`src/rtl/csr_core.sv`:
```
// Control/status register file: trap entry/return, interrupt pending logic, LL/SC bit.
// Optional timer (TCFG/TVAL/TICLR, IS[11]) is built only when CSR_TIMER_EN is defined.
module csr_core (
  input  logic        clk,
  input  logic        rst,
  input  logic        csr_is_exception_i,
  input  logic [31:0] csr_exception_pc_i,
  input  logic [31:0] csr_exception_addr_i,
  input  logic [5:0]  csr_ecode_i,
  input  logic [8:0]  csr_esubcode_i,
  input  logic        is_ertn_i,
  input  logic        csr_write_en_i,
  input  logic [13:0] csr_write_addr_i,
  input  logic [31:0] csr_write_data_i,
  input  logic        is_llw_scw_i,
  input  logic        llbit_value_i,
  input  logic [13:0] csr_read_addr_i,
  input  logic [7:0]  hw_int_i,
  output logic [31:0] csr_read_data_o,
  output logic [31:0] csr_eentry_o,
  output logic [31:0] csr_era_o,
  output logic [31:0] csr_crmd_o,
  output logic        csr_is_interrupt_o,
  output logic        llbit_o
);

  localparam logic [13:0] ADDR_CRMD   = 14'h000;
  localparam logic [13:0] ADDR_PRMD   = 14'h001;
  localparam logic [13:0] ADDR_ECFG   = 14'h004;
  localparam logic [13:0] ADDR_ESTAT  = 14'h005;
  localparam logic [13:0] ADDR_ERA    = 14'h006;
  localparam logic [13:0] ADDR_BADV   = 14'h007;
  localparam logic [13:0] ADDR_EENTRY = 14'h00C;
  localparam logic [13:0] ADDR_SAVE0  = 14'h030;
  localparam logic [13:0] ADDR_SAVE1  = 14'h031;
  localparam logic [13:0] ADDR_SAVE2  = 14'h032;
  localparam logic [13:0] ADDR_SAVE3  = 14'h033;
  localparam logic [13:0] ADDR_TID    = 14'h040;
  localparam logic [13:0] ADDR_LLBCTL = 14'h060;
  localparam logic [12:0] LIE_MASK    = 13'h1BFF;

  logic [1:0]  crmd_plv;
  logic        crmd_ie, crmd_da, crmd_pg;
  logic [1:0]  prmd_pplv;
  logic        prmd_pie;
  logic [12:0] ecfg_lie;
  logic [1:0]  is_sw;
  logic [7:0]  is_hw;
  logic        is_timer;
  logic [5:0]  estat_ecode;
  logic [8:0]  estat_esubcode;
  logic [31:0] era, badv, save0, save1, save2, save3, tid;
  logic [25:0] eentry_va;
  logic        llb_rollb, llb_klo;

  logic [12:0] is_all;
  logic [31:0] crmd_value, estat_value;
  logic        badv_from_pc, badv_from_addr;

  function automatic logic wr_hit(input logic [13:0] a);
    return csr_write_en_i && (csr_write_addr_i == a);
  endfunction

  assign is_all      = {1'b0, is_timer, 1'b0, is_hw, is_sw};
  assign crmd_value  = {27'd0, crmd_pg, crmd_da, crmd_ie, crmd_plv};
  assign estat_value = {1'b0, estat_esubcode, estat_ecode, 3'd0, is_all};

  // ADEF records the fetch PC; ALE-with-subcode / ADEM record the data address.
  assign badv_from_pc   = (csr_ecode_i == 6'h08) && (csr_esubcode_i == 9'd0);
  assign badv_from_addr = ((csr_ecode_i == 6'h08) && (csr_esubcode_i == 9'd1)) ||
                          (csr_ecode_i == 6'h09);

  always_ff @(posedge clk) begin
    if (rst) begin
      crmd_plv       <= 2'd0;
      crmd_ie        <= 1'b0;
      crmd_da        <= 1'b1;
      crmd_pg        <= 1'b0;
      prmd_pplv      <= 2'd0;
      prmd_pie       <= 1'b0;
      ecfg_lie       <= 13'd0;
      is_sw          <= 2'd0;
      is_hw          <= 8'd0;
      estat_ecode    <= 6'd0;
      estat_esubcode <= 9'd0;
      era            <= 32'd0;
      badv           <= 32'd0;
      eentry_va      <= 26'd0;
      save0          <= 32'd0;
      save1          <= 32'd0;
      save2          <= 32'd0;
      save3          <= 32'd0;
      tid            <= 32'd0;
      llb_rollb      <= 1'b0;
      llb_klo        <= 1'b0;
    end else begin
      // Each field takes its highest-priority source; untouched fields keep lower ones.
      if (csr_is_exception_i) begin
        crmd_plv <= 2'd0;
        crmd_ie  <= 1'b0;
      end else if (is_ertn_i) begin
        crmd_plv <= prmd_pplv;
        crmd_ie  <= prmd_pie;
      end else if (wr_hit(ADDR_CRMD)) begin
        crmd_plv <= csr_write_data_i[1:0];
        crmd_ie  <= csr_write_data_i[2];
      end
      if (wr_hit(ADDR_CRMD)) begin
        crmd_da <= csr_write_data_i[3];
        crmd_pg <= csr_write_data_i[4];
      end

      if (csr_is_exception_i) begin
        prmd_pplv <= crmd_plv;
        prmd_pie  <= crmd_ie;
      end else if (wr_hit(ADDR_PRMD)) begin
        prmd_pplv <= csr_write_data_i[1:0];
        prmd_pie  <= csr_write_data_i[2];
      end

      if (csr_is_exception_i) era <= csr_exception_pc_i;
      else if (wr_hit(ADDR_ERA)) era <= csr_write_data_i;

      if (csr_is_exception_i && badv_from_pc) badv <= csr_exception_pc_i;
      else if (csr_is_exception_i && badv_from_addr) badv <= csr_exception_addr_i;
      else if (wr_hit(ADDR_BADV)) badv <= csr_write_data_i;

      if (csr_is_exception_i) begin
        estat_ecode    <= csr_ecode_i;
        estat_esubcode <= csr_esubcode_i;
      end
      if (wr_hit(ADDR_ESTAT)) is_sw <= csr_write_data_i[1:0];
      is_hw <= hw_int_i;

      if (wr_hit(ADDR_ECFG))   ecfg_lie  <= csr_write_data_i[12:0] & LIE_MASK;
      if (wr_hit(ADDR_EENTRY)) eentry_va <= csr_write_data_i[31:6];
      if (wr_hit(ADDR_SAVE0))  save0     <= csr_write_data_i;
      if (wr_hit(ADDR_SAVE1))  save1     <= csr_write_data_i;
      if (wr_hit(ADDR_SAVE2))  save2     <= csr_write_data_i;
      if (wr_hit(ADDR_SAVE3))  save3     <= csr_write_data_i;
      if (wr_hit(ADDR_TID))    tid       <= csr_write_data_i;

      if (is_ertn_i) llb_klo <= 1'b0;
      else if (wr_hit(ADDR_LLBCTL)) llb_klo <= csr_write_data_i[2];

      if (is_ertn_i && !llb_klo) llb_rollb <= 1'b0;
      else if (is_llw_scw_i) llb_rollb <= llbit_value_i;
    end
  end

`ifdef CSR_TIMER_EN
  localparam logic [13:0] ADDR_TCFG  = 14'h041;
  localparam logic [13:0] ADDR_TVAL  = 14'h042;
  localparam logic [13:0] ADDR_TICLR = 14'h044;

  logic        tcfg_en, tcfg_periodic;
  logic [29:0] tcfg_initval;
  logic [31:0] tval;
  logic        timer_fire;

  // A TCFG write restarts the countdown, so it suppresses this cycle's expiry.
  assign timer_fire = !wr_hit(ADDR_TCFG) && tcfg_en && (tval == 32'd1);

  always_ff @(posedge clk) begin
    if (rst) begin
      tcfg_en       <= 1'b0;
      tcfg_periodic <= 1'b0;
      tcfg_initval  <= 30'd0;
      tval          <= 32'd0;
      is_timer      <= 1'b0;
    end else begin
      if (wr_hit(ADDR_TCFG)) begin
        tcfg_en       <= csr_write_data_i[0];
        tcfg_periodic <= csr_write_data_i[1];
        tcfg_initval  <= csr_write_data_i[31:2];
        tval          <= {csr_write_data_i[31:2], 2'b00};
      end else if (tcfg_en) begin
        if (tval == 32'd1) begin
          tval <= 32'd0;
          if (!tcfg_periodic) tcfg_en <= 1'b0;
        end else if (tval != 32'd0) begin
          tval <= tval - 32'd1;
        end else if (tcfg_periodic) begin
          tval <= {tcfg_initval, 2'b00};
        end
      end

      if (timer_fire) is_timer <= 1'b1;
      else if (wr_hit(ADDR_TICLR) && csr_write_data_i[0]) is_timer <= 1'b0;
    end
  end
`else
  assign is_timer = 1'b0;
`endif

  always_comb begin
    csr_read_data_o = 32'd0;
    case (csr_read_addr_i)
      ADDR_CRMD:   csr_read_data_o = crmd_value;
      ADDR_PRMD:   csr_read_data_o = {29'd0, prmd_pie, prmd_pplv};
      ADDR_ECFG:   csr_read_data_o = {19'd0, ecfg_lie};
      ADDR_ESTAT:  csr_read_data_o = estat_value;
      ADDR_ERA:    csr_read_data_o = era;
      ADDR_BADV:   csr_read_data_o = badv;
      ADDR_EENTRY: csr_read_data_o = {eentry_va, 6'd0};
      ADDR_SAVE0:  csr_read_data_o = save0;
      ADDR_SAVE1:  csr_read_data_o = save1;
      ADDR_SAVE2:  csr_read_data_o = save2;
      ADDR_SAVE3:  csr_read_data_o = save3;
      ADDR_TID:    csr_read_data_o = tid;
      ADDR_LLBCTL: csr_read_data_o = {29'd0, llb_klo, 1'b0, llb_rollb};
`ifdef CSR_TIMER_EN
      ADDR_TCFG:   csr_read_data_o = {tcfg_initval, tcfg_periodic, tcfg_en};
      ADDR_TVAL:   csr_read_data_o = tval;
`endif
      default:     csr_read_data_o = 32'd0;
    endcase
  end

  assign csr_eentry_o       = {eentry_va, 6'd0};
  assign csr_era_o          = era;
  assign csr_crmd_o         = crmd_value;
  assign csr_is_interrupt_o = crmd_ie & (|(is_all & ecfg_lie));
  assign llbit_o            = llb_rollb;

endmodule

```
`config.mk`:
```
export PLATFORM = ihp-sg13g2
export DESIGN_NAME = csr_core
export DESIGN_NICKNAME = d
export VERILOG_FILES = /design/src/rtl/csr_core.sv
export SDC_FILE = /design/constraint.sdc
export NUM_CORES = 1
export LEC_CHECK = 0
export BUFFER_PORTS_ARGS = -buffer_cell sg13g2_buf_4
export CORE_ASPECT_RATIO = 0.75
export CORE_MARGIN = 25
export CORE_UTILIZATION = 40
export CTS_CLUSTER_SIZE = 6
export DETAILED_ROUTE_END_ITERATION = 8
export HOLD_SLACK_MARGIN = 0.08
export PLACE_DENSITY = 0.68
export SYNTH_ARGS = -nofsm -noshare
export SYNTH_HDL_FRONTEND = slang
export SYNTH_SLANG_ARGS = --single-unit
```
`constraint.sdc`:
```
create_clock -name clk -period 1.62 [get_ports clk]
set_clock_uncertainty 0.2 [all_clocks]
set_input_delay 0.081 -clock clk [delete_from_list [all_inputs] [get_ports clk]]
set_output_delay 0.081 -clock clk [all_outputs]
set_load 0.05 [all_outputs]
```
==> results of run 1 <==
metrics by stage:
stage,instance area (um2),worst slack (ns)
after floorplan,33210,0.02768
after CTS,44180,-0.09479
after detailed placement,38130,-0.1129
after global placement,38130,-0.07393
after global routing,44920,-0.1827
final,44920,-0.1260
tightest hold or removal path, cell delays in order, from the launching register on:
cell      delay, ns
dfrbpq_1       0.17
nand3_1        0.04
o21ai_1        0.04
per-layer routing:
layer   GRT usage, %  vias to the layer above  part of all wire [%]
Metal3         18.66                     1039                    42
Metal4        0.7682                       28                   7.9
Metal2         30.65                     8701                    50
Metal5             0                        -                  0.25
Metal1             -                     8737                     -
worst min path at each step:
stage | end | depth (start not counted)
after global placement | is_hw[6] | 2
after CTS | save0[31] | 7
after global routing | is_hw[7] | 3
after floorplan | is_hw[0] | 1
final | badv[30] | 2
after detailed placement | is_hw[7] | 2
registers in the layout, indices dropped and copies added, names as in the netlist:
register,cells
is_hw,8
prmd_pplv,2
save2,32
crmd_da,1
ecfg_lie,12
csr_era_o,32
save0,32
estat_ecode,6
eentry_va,26
llb_klo,1
crmd_pg,1
crmd_plv,2
prmd_pie,1
llbit_o,1
save3,32
tid,32
estat_esubcode,9
badv,32
save1,32
crmd_ie,1
is_sw,2
kinds of logic after synthesis:
logic type             Yosys count  share of synthesized area (%)
AO/OA/AOI/OAI                  460                          14.43
buffers and inverters          307                          8.566
flip-flops                     297                          47.21
multiplexers                    65                          4.216
other                            2                        0.04710
AND/OR/NAND/NOR                910                          25.53
power groups by stage:
stage                     clock network, W  registers, W  logic, W
after floorplan                          0        0.0102  0.000629
after global placement                   0        0.0102   0.00122
after detailed placement                 0        0.0102   0.00123
after CTS                          0.00845        0.0101   0.00150
after global routing               0.00875        0.0101   0.00167
final                              0.00847        0.0101   0.00157
layout by cell type (no fill, tap or decap), types with 63 or more instances in the layout:
cell type	Yosys	final
buf_4	16	266
buf_1	158	217
buf_8	10	79
dfrbpq_1	297	288
o21ai_1	76	76
a21oi_1	263	262
nor2_1	76	73
buf_16	0	74
dlygate4sd3_1	0	164
buf_2	98	68
nand2_1	457	448
a22oi_1	102	102
nor2b_1	65	63
tiehi	1	297
timing repair:
item | 4_1_cts | 5_1_grt
setup endpoints to repair | 31 | 121
hold buffers | 169 | 3
resized for setup | 52 | 92
setup buffers | 10 | 31
hold endpoints to repair | 296 | 14
pin swaps | 34 | 64
cell type report:
type | count | share of cell area, %
multi-input combinational | 1435 | 30.75
inverter | 25 | 0.3110
clock buffer | 66 | 6.616
timing repair buffer | 806 | 24.57
tie | 330 | 5.331
sequential | 297 | 32.42
==> results.cfg, run 1 <==
[sta]
worst_slack_ns = -0.1260
fmax_mhz = 572.7
rsz0062_at_grt = yes
drv_fanout = 0
period_share_pct = 107.8
slew_headroom_pct = 86.56
setup_viol = 27
fin_crit_ns = 1.746
drv_slew = 0
hold_viol = 0
setup_tns_ns = -1.320
tightest_slew_ns = 0.3370
fin_hold_ws_ns = 0.09056

[routing]
wl_um = 104000
route.metal3.wl_um = 43750
drc = 0
drt_first_iter_violations = 1862
drt_first_pass_iters = 5
viasPerCell = 6.254
ant_nets = 0
metal4_length_um = 8228
detail_route.wl_per_cell_um = 35.13
wl_metal2_um = 51720
via_count = 18510

[floorplanning]
ioPinCount = 284
rows = 63
tap_cells = 0
die_x_um = 370.5
dieArea_um2 = 107600
die_h_um = 290.4
start_util_pct = 40.49
core_area_um2 = 76130

[grt]
grt_start_max_net_pins = 9
gr-total-overflow = 0
antenna_found_initial = 1
grt_pass1_vias = 17980
grt_pass1_wl_um = 148100
grt_util_all_layers_pct = 12.20

[worst_hold_path]
holdCritStartpoint = badv[30]
holdCritPathClass = reg -> reg

[logic_synthesis]
syn_area_um2 = 30820
synthFlopType = dfrbpq_1
ys_ff_latch = 297
yosysSeqAreaShare_pct = 47.21
synth_most_common_cell = nand2_1
yosysWarnings = 1
synth_top_area_share_pct = 47.21
yosysTopAreaCell = dfrbpq_1
ys_types = 34
synthTopCellsByArea = dfrbpq_1 47%, nand2_1 11%, a21oi_1 7.7%
synth_common_cells = 457 x nand2_1, 297 x dfrbpq_1, 263 x a21oi_1
syn_inst = 2041
syn_area_per_cell_um2 = 15.10

[final_layout]
syn_to_final_growth_pct = 45.76
drive_above_1_share_pct = 18.62
nets = 3108
num_antenna_cells = 0
fillers = 3903
final_util_pct = 59.01
stdcell_count = 2959
seqCellArea_um2 = 14570
multi_input_area_um2 = 13810

[critical_path]
crit_cells = 11
r2r-start = csr_era_o[6]
rrSetupSlack_ns = 0.36
critPathRequiredTime_ns = 1.34
worstPathCellList = buf_16, nor4_2, buf_2, nand2_2, buf_8, nor4_2, buf_4, buf_1, a221oi_1, nand4_1, buf_8
cp.arrival_ns = 1.47
cp-endpoint = csr_read_data_o[22]
startpoint_type = input port
critPathKind = in -> out
r2r_cells = 4
r2r-end = csr_era_o[6]
cp_slowest_cell = nor4_2
startpoint = csr_read_addr_i[9]
slowest_delay_ns = 0.20
critPathBufInv = 6
path_max_fanout = 4
critPathTopFamily = buffers and inverters
end_kind = output port

[clock_tree]
cts_tree = done
cts-root-buf = buf_16
clk_latency_ns = 0.28
htreeDepth = 3
clkTransAtPathRegs_ns = 0.02
clkSinkCount = 297
numCtsBuffers = 59
clock_path_buffers = 3

[power]
swShare_pct = 17.51
p_seq_share_pct = 50.2
switchingPower_w = 0.003529
ir_drop_mv = 17.94
p_per_area_nw_per_um2 = 448.6
total_power_w = 0.02015
internal-power_w = 0.01662
p_leak_nw = 2335
p_comb_share_pct = 7.8
p_clk_share_pct = 42.0

[job]
max_cap_violations = 0

[placed_design]
io_buffer_count = 250
place_congestion = 0.5394
dp_hpwl_um = 80890
placed_cells = 2696

[outcome]
violations = negative setup slack
run_status = finished, violations left
Note: power is estimated with default switching activity, not from simulation.
==> run 2: changes to the inputs <==
Settings changed: CORE_UTILIZATION 40 to 45, PLACE_DENSITY 0.68 to 0.74.
==> run 2 against run 1 <==
The flow still finishes with violations (negative setup slack). Combinational power is 3% lower. Total power is 0.25% lower. Sequential cell count stayed put. Critical endpoint is now csr_read_data_o[12]. Largest power group unchanged.
==> results.cfg, run 2 (synthesized netlist as in run 1, its figures left out) <==
[power]
internal-power_w = 0.01659
p_per_area_nw_per_um2 = 454.4
swShare_pct = 17.45
p_seq_share_pct = 50.3
switchingPower_w = 0.003508
p_comb_share_pct = 7.6
p_leak_nw = 1828
p_clk_share_pct = 42.1
ir_drop_mv = 31.10

[grt]
grt_pass1_vias = 17650
grt_pass1_wl_um = 143400
grt_start_max_net_pins = 9
gr-total-overflow = 0
grt_util_all_layers_pct = 12.96
antenna_found_initial = 0

[sta]
worst_slack_ns = -0.06402
drv_slew = 0
period_share_pct = 104.0
fmax_mhz = 593.8
setup_viol = 27
fin_crit_ns = 1.684
rsz0062_at_grt = yes
slew_headroom_pct = 86.27
hold_viol = 0
drv_fanout = 0
tightest_slew_ns = 0.3443

[final_layout]
nets = 3071
fillers = 3121
final_util_pct = 65.80
drive_above_1_share_pct = 18.51
layout_common_cells = 450 x nand2_1, 297 x tiehi, 288 x dfrbpq_1, 270 x buf_4, 262 x a21oi_1
mostFrequentLayoutCell = nand2_1
syn_to_final_growth_pct = 43.53
num_antenna_cells = 0

[clock_tree]
cts-root-buf = buf_16
clkTransAtPathRegs_ns = 0.02
clk_latency_ns = 0.28
cts_tree = done
htreeDepth = 3
clkSinkCount = 297
clock_path_buffers = 3
numCtsBuffers = 59

[critical_path]
path_max_fanout = 7
end_kind = output port
cp.arrival_ns = 1.40
slowest_delay_ns = 0.26
critPathTopFamily = simple AND/OR/NAND/NOR gates
startpoint_type = input port
critPathBufInv = 4
cp_slowest_cell = or4_1
critPathRequiredTime_ns = 1.34
worstPathCellList = buf_16, or4_1, nor4_2, and4_1, buf_8, buf_1, a22oi_1, nand4_1, buf_4
critPathKind = in -> out

[routing]
drc = 0
ant_nets = 0
via_count = 18350
viasPerCell = 6.281
detail_route.wl_per_cell_um = 34.40
drt_first_iter_violations = 1810
wl_um = 100500
drt_first_pass_iters = 5

[floorplanning]
core_area_um2 = 67230
ioPinCount = 284
rows = 59
start_util_pct = 45.85
die_h_um = 276.6
tap_cells = 0
dieArea_um2 = 97430
die_x_um = 352.2

[outcome]
violations = negative setup slack
run_status = finished, violations left

[placed_design]
dp_hpwl_um = 77240
dp_slack_ns = -0.06691
io_buffer_count = 250
place_congestion = 0.5453

[worst_hold_path]
holdCritPathClass = in -> reg

[job]
max_cap_violations = 0
[run 2: cell count changes in the layout (fill, tap and decap cells not counted), moves of 2 or more]
cell | before | now
buf_16 | 74 | 68
nor2b_1 | 63 | 61
nand2_1 | 448 | 450
nor3_1 | 43 | 41
buf_4 | 266 | 270
dlygate4sd2_1 | 4 | 1
buf_1 | 217 | 200
nand2_2 | 10 | 8
nor3_2 | 6 | 8
nor2b_2 | 2 | 4
buf_8 | 79 | 69
dlygate4sd3_1 | 164 | 158
[run 2: cell type report]
cell class                 count  area, um2  share of cell area, %
timing repair buffer         769      10330                  23.35
clock buffer                  66       2972                  6.718
tie                          330       2395                  5.414
multi-input combinational   1435      13830                  31.27
sequential                   297      14570                  32.93
inverter                      25      139.7                 0.3158
[run 2: layer usage]
layer   wire length [um]  global-route usage, %  up-vias  part of all wire [%]
Metal1                 -                      -     8666                     -
Metal2             48500                  31.49     8627                    48
Metal3             43270                  20.15     1038                    43
Metal4              8571                  1.371       22                   8.5
Metal5               175                0.03870        -                  0.17
[run 2: through the flow]
step                      instances  cell area [um2]  setup TNS [ns]  total power, W  hold slack, ns
after global placement         2665            37730         -0.2861         0.01137         0.03675
after floorplan                2369            33210               0         0.01086        -0.02887
final                          2922            44240         -0.3596         0.02010         0.07410
after global routing           2922            44240          -1.816         0.02043         0.08368
after detailed placement       2665            37730          -1.500         0.01139         0.03700
after CTS                      2912            43710         -0.1104         0.02001         0.08289
[run 2: worst register-to-register path: stages, from the launching register on]
cell and delay [ns]:
dfrbpq_1 0.29, nor2_1 0.07, mux2_1 0.15, nor3_2 0.09, dlygate4sd3_1 0.37
[run 2: final timing paths]
kind                            from                  end  slack (ns)  depth (start not counted)
setup reg to reg       csr_era_o[10]        csr_era_o[10]        0.33                          4
hold reg to reg             badv[27]             badv[27]        0.09                          2
hold / removal    csr_is_exception_i        csr_era_o[24]        0.07                          5
setup / recovery  csr_read_addr_i[1]  csr_read_data_o[12]       -0.06                          9
[run 2: what timing repair did]
action	4_1_cts	5_1_grt
setup buffers	4	28
pin swaps	14	44
endpoints found under the setup margin	28	113
hold buffers	177	1
resized for setup	22	98
hold endpoints to repair	297	2
gates cloned	0	0
[run 2: power groups by stage]
stage / sequential, W / combinational [W] / clock, W
5_1_grt: 0.0101 / 0.00163 / 0.00869
4_1_cts: 0.0101 / 0.00149 / 0.00841
3_3_place_gp: 0.0102 / 0.00118 / 0
3_5_place_dp: 0.0102 / 0.00120 / 0
2_1_floorplan: 0.0102 / 0.000629 / 0
6_report: 0.0101 / 0.00153 / 0.00846
==> run 3: changes to the inputs <==
Settings changed: CORE_MARGIN 25 to 20, TNS_END_PERCENT set to 50.
==> run 3 against run 2 <==
The flow still finishes with violations (negative setup slack). Sequential cell count did not move. Clock-buffer cell count is the same. Combinational power about the same. Routed wire length shrank 0.54%. Sequential share of layout area shrank 0.15 points. Largest cell class unchanged.
==> results.cfg, run 3 (synthesized netlist as in run 1, its figures left out) <==
[outcome]
run_status = finished, violations left
violations = negative setup slack

[sta]
fin_crit_ns = 1.802
period_share_pct = 111.2
worst_slack_ns = -0.1816
rsz0062_at_grt = yes
slew_headroom_pct = 84.71
tightest_slew_ns = 0.3835
hold_viol = 0
fmax_mhz = 555.1
setup_viol = 29
drv_fanout = 0
setup_tns_ns = -2.845
drv_slew = 0

[grt]
grt_pass1_wl_um = 143900
gr-total-overflow = 0
grt_util_all_layers_pct = 13.79
grt_start_max_net_pins = 9
antenna_found_initial = 0
grt_pass1_vias = 18040

[final_layout]
layout_common_cells = 451 x nand2_1, 297 x tiehi, 292 x dfrbpq_1, 266 x buf_4, 262 x a21oi_1
drive_above_1_share_pct = 17.77
seqCellArea_um2 = 14560
multi_input_area_um2 = 13750
final_cell_area_um2 = 44430
nets = 3086
num_antenna_cells = 0
mostFrequentLayoutCell = nand2_1
syn_to_final_growth_pct = 44.14
fillers = 3142

[power]
ir_drop_mv = 32.53
p_leak_nw = 1825
p_per_area_nw_per_um2 = 452.7

[floorplanning]
die_x_um = 342.2
start_util_pct = 45.77
tap_cells = 0
dieArea_um2 = 91240
rows = 59
die_h_um = 266.6
ioPinCount = 284
core_area_um2 = 67330

[routing]
viasPerCell = 6.307
top_layer_used = Metal5
detail_route.wl_per_cell_um = 34.04
drt_first_iter_violations = 1524
via_count = 18520
route.metal3.wl_um = 43850
drt_first_pass_iters = 5
metal4_length_um = 8909
drc = 0
wl_metal2_um = 46580
ant_nets = 0
wl_um = 99970

[placed_design]
io_buffer_count = 250
dp_hpwl_um = 76900
place_congestion = 0.5899
dp_slack_ns = -0.1375
place_area_um2 = 38000

[critical_path]
path_max_fanout = 5
r2r-start = csr_era_o[9]
end_kind = output port
startpoint_type = input port
cp.arrival_ns = 1.52
critPathKind = in -> out
critPathRequiredTime_ns = 1.34
startpoint = csr_read_addr_i[12]

[clock_tree]
cts_tree = done
clk_latency_ns = 0.28
htreeDepth = 3
clock_path_buffers = 3
clkSinkCount = 297
cts-root-buf = buf_16
clkTransAtPathRegs_ns = 0.02
numCtsBuffers = 59

[worst_hold_path]
holdCritPathClass = reg -> reg
holdCritStartpoint = badv[28]

[job]
max_cap_violations = 0
-- run 3: cell types whose count changed in the layout (fill, tap and decap cells not counted), sizes merged --
cell / change
buf: +10
dlygate4sd3: +5
-- run 3: per-stage QoR --
step | std cells | total power, W | hold WS [ns] | utilization, %
3_5_place_dp | 2687 | 0.01140 | 0.03650 | 56.44
3_3_place_gp | 2687 | 0.01138 | 0.03571 | 56.44
6_report | 2937 | 0.02011 | 0.08675 | 65.98
5_1_grt | 2937 | 0.02046 | 0.1064 | 65.98
2_1_floorplan | 2369 | 0.01086 | -0.02887 | -
4_1_cts | 2928 | 0.02000 | 0.08979 | 65.27
-- run 3: final timing paths --
check	to	slack (ns)	cells past startpoint
setup / recovery	csr_read_data_o[24]	-0.18	10
hold / removal	badv[28]	0.09	2
setup reg to reg	csr_era_o[9]	0.32	5
hold reg to reg	badv[28]	0.09	2
-- run 3: worst max-delay path: stages --
cell	delay, ns
buf_16	0.06
nor4_2	0.23
nand2_2	0.14
buf_8	0.12
buf_1	0.11
nor4_2	0.16
buf_4	0.19
a22oi_1	0.09
nand4_1	0.15
buf_4	0.18
-- run 3: area by class of cell --
type | instances | share of cell area [%]
flip-flops and latches | 297 | 32.77
multi-input cells | 1435 | 30.95
repair buffers | 784 | 23.88
clock buffers | 66 | 6.690
tie cells | 330 | 5.391
inverters | 25 | 0.3104
-- run 3: timing repair --
item                                    in CTS  in global routing
pin swaps                                   19                 48
endpoints found under the setup margin      28                 88
hold endpoints to repair                   296                  0
hold buffers                               165                  0
resized for setup                           28                 68
setup buffers                               10                 12
cloned                                       0                  0
-- run 3: routing by layer --
layer / vias to the layer above / GRT usage (%)
Metal1: 8674 / -
Metal2: 8687 / 32.44
Metal3: 1105 / 22.00
Metal4: 57 / 1.628
Metal5: - / 0.2165
-- run 3: power by group --
group / total [W] / switching, W / internal [W]
sequential: 0.0101 / 0.0000720 / 0.0100
combinational: 0.00154 / 0.000838 / 0.000700
clock: 0.00846 / 0.00260 / 0.00586
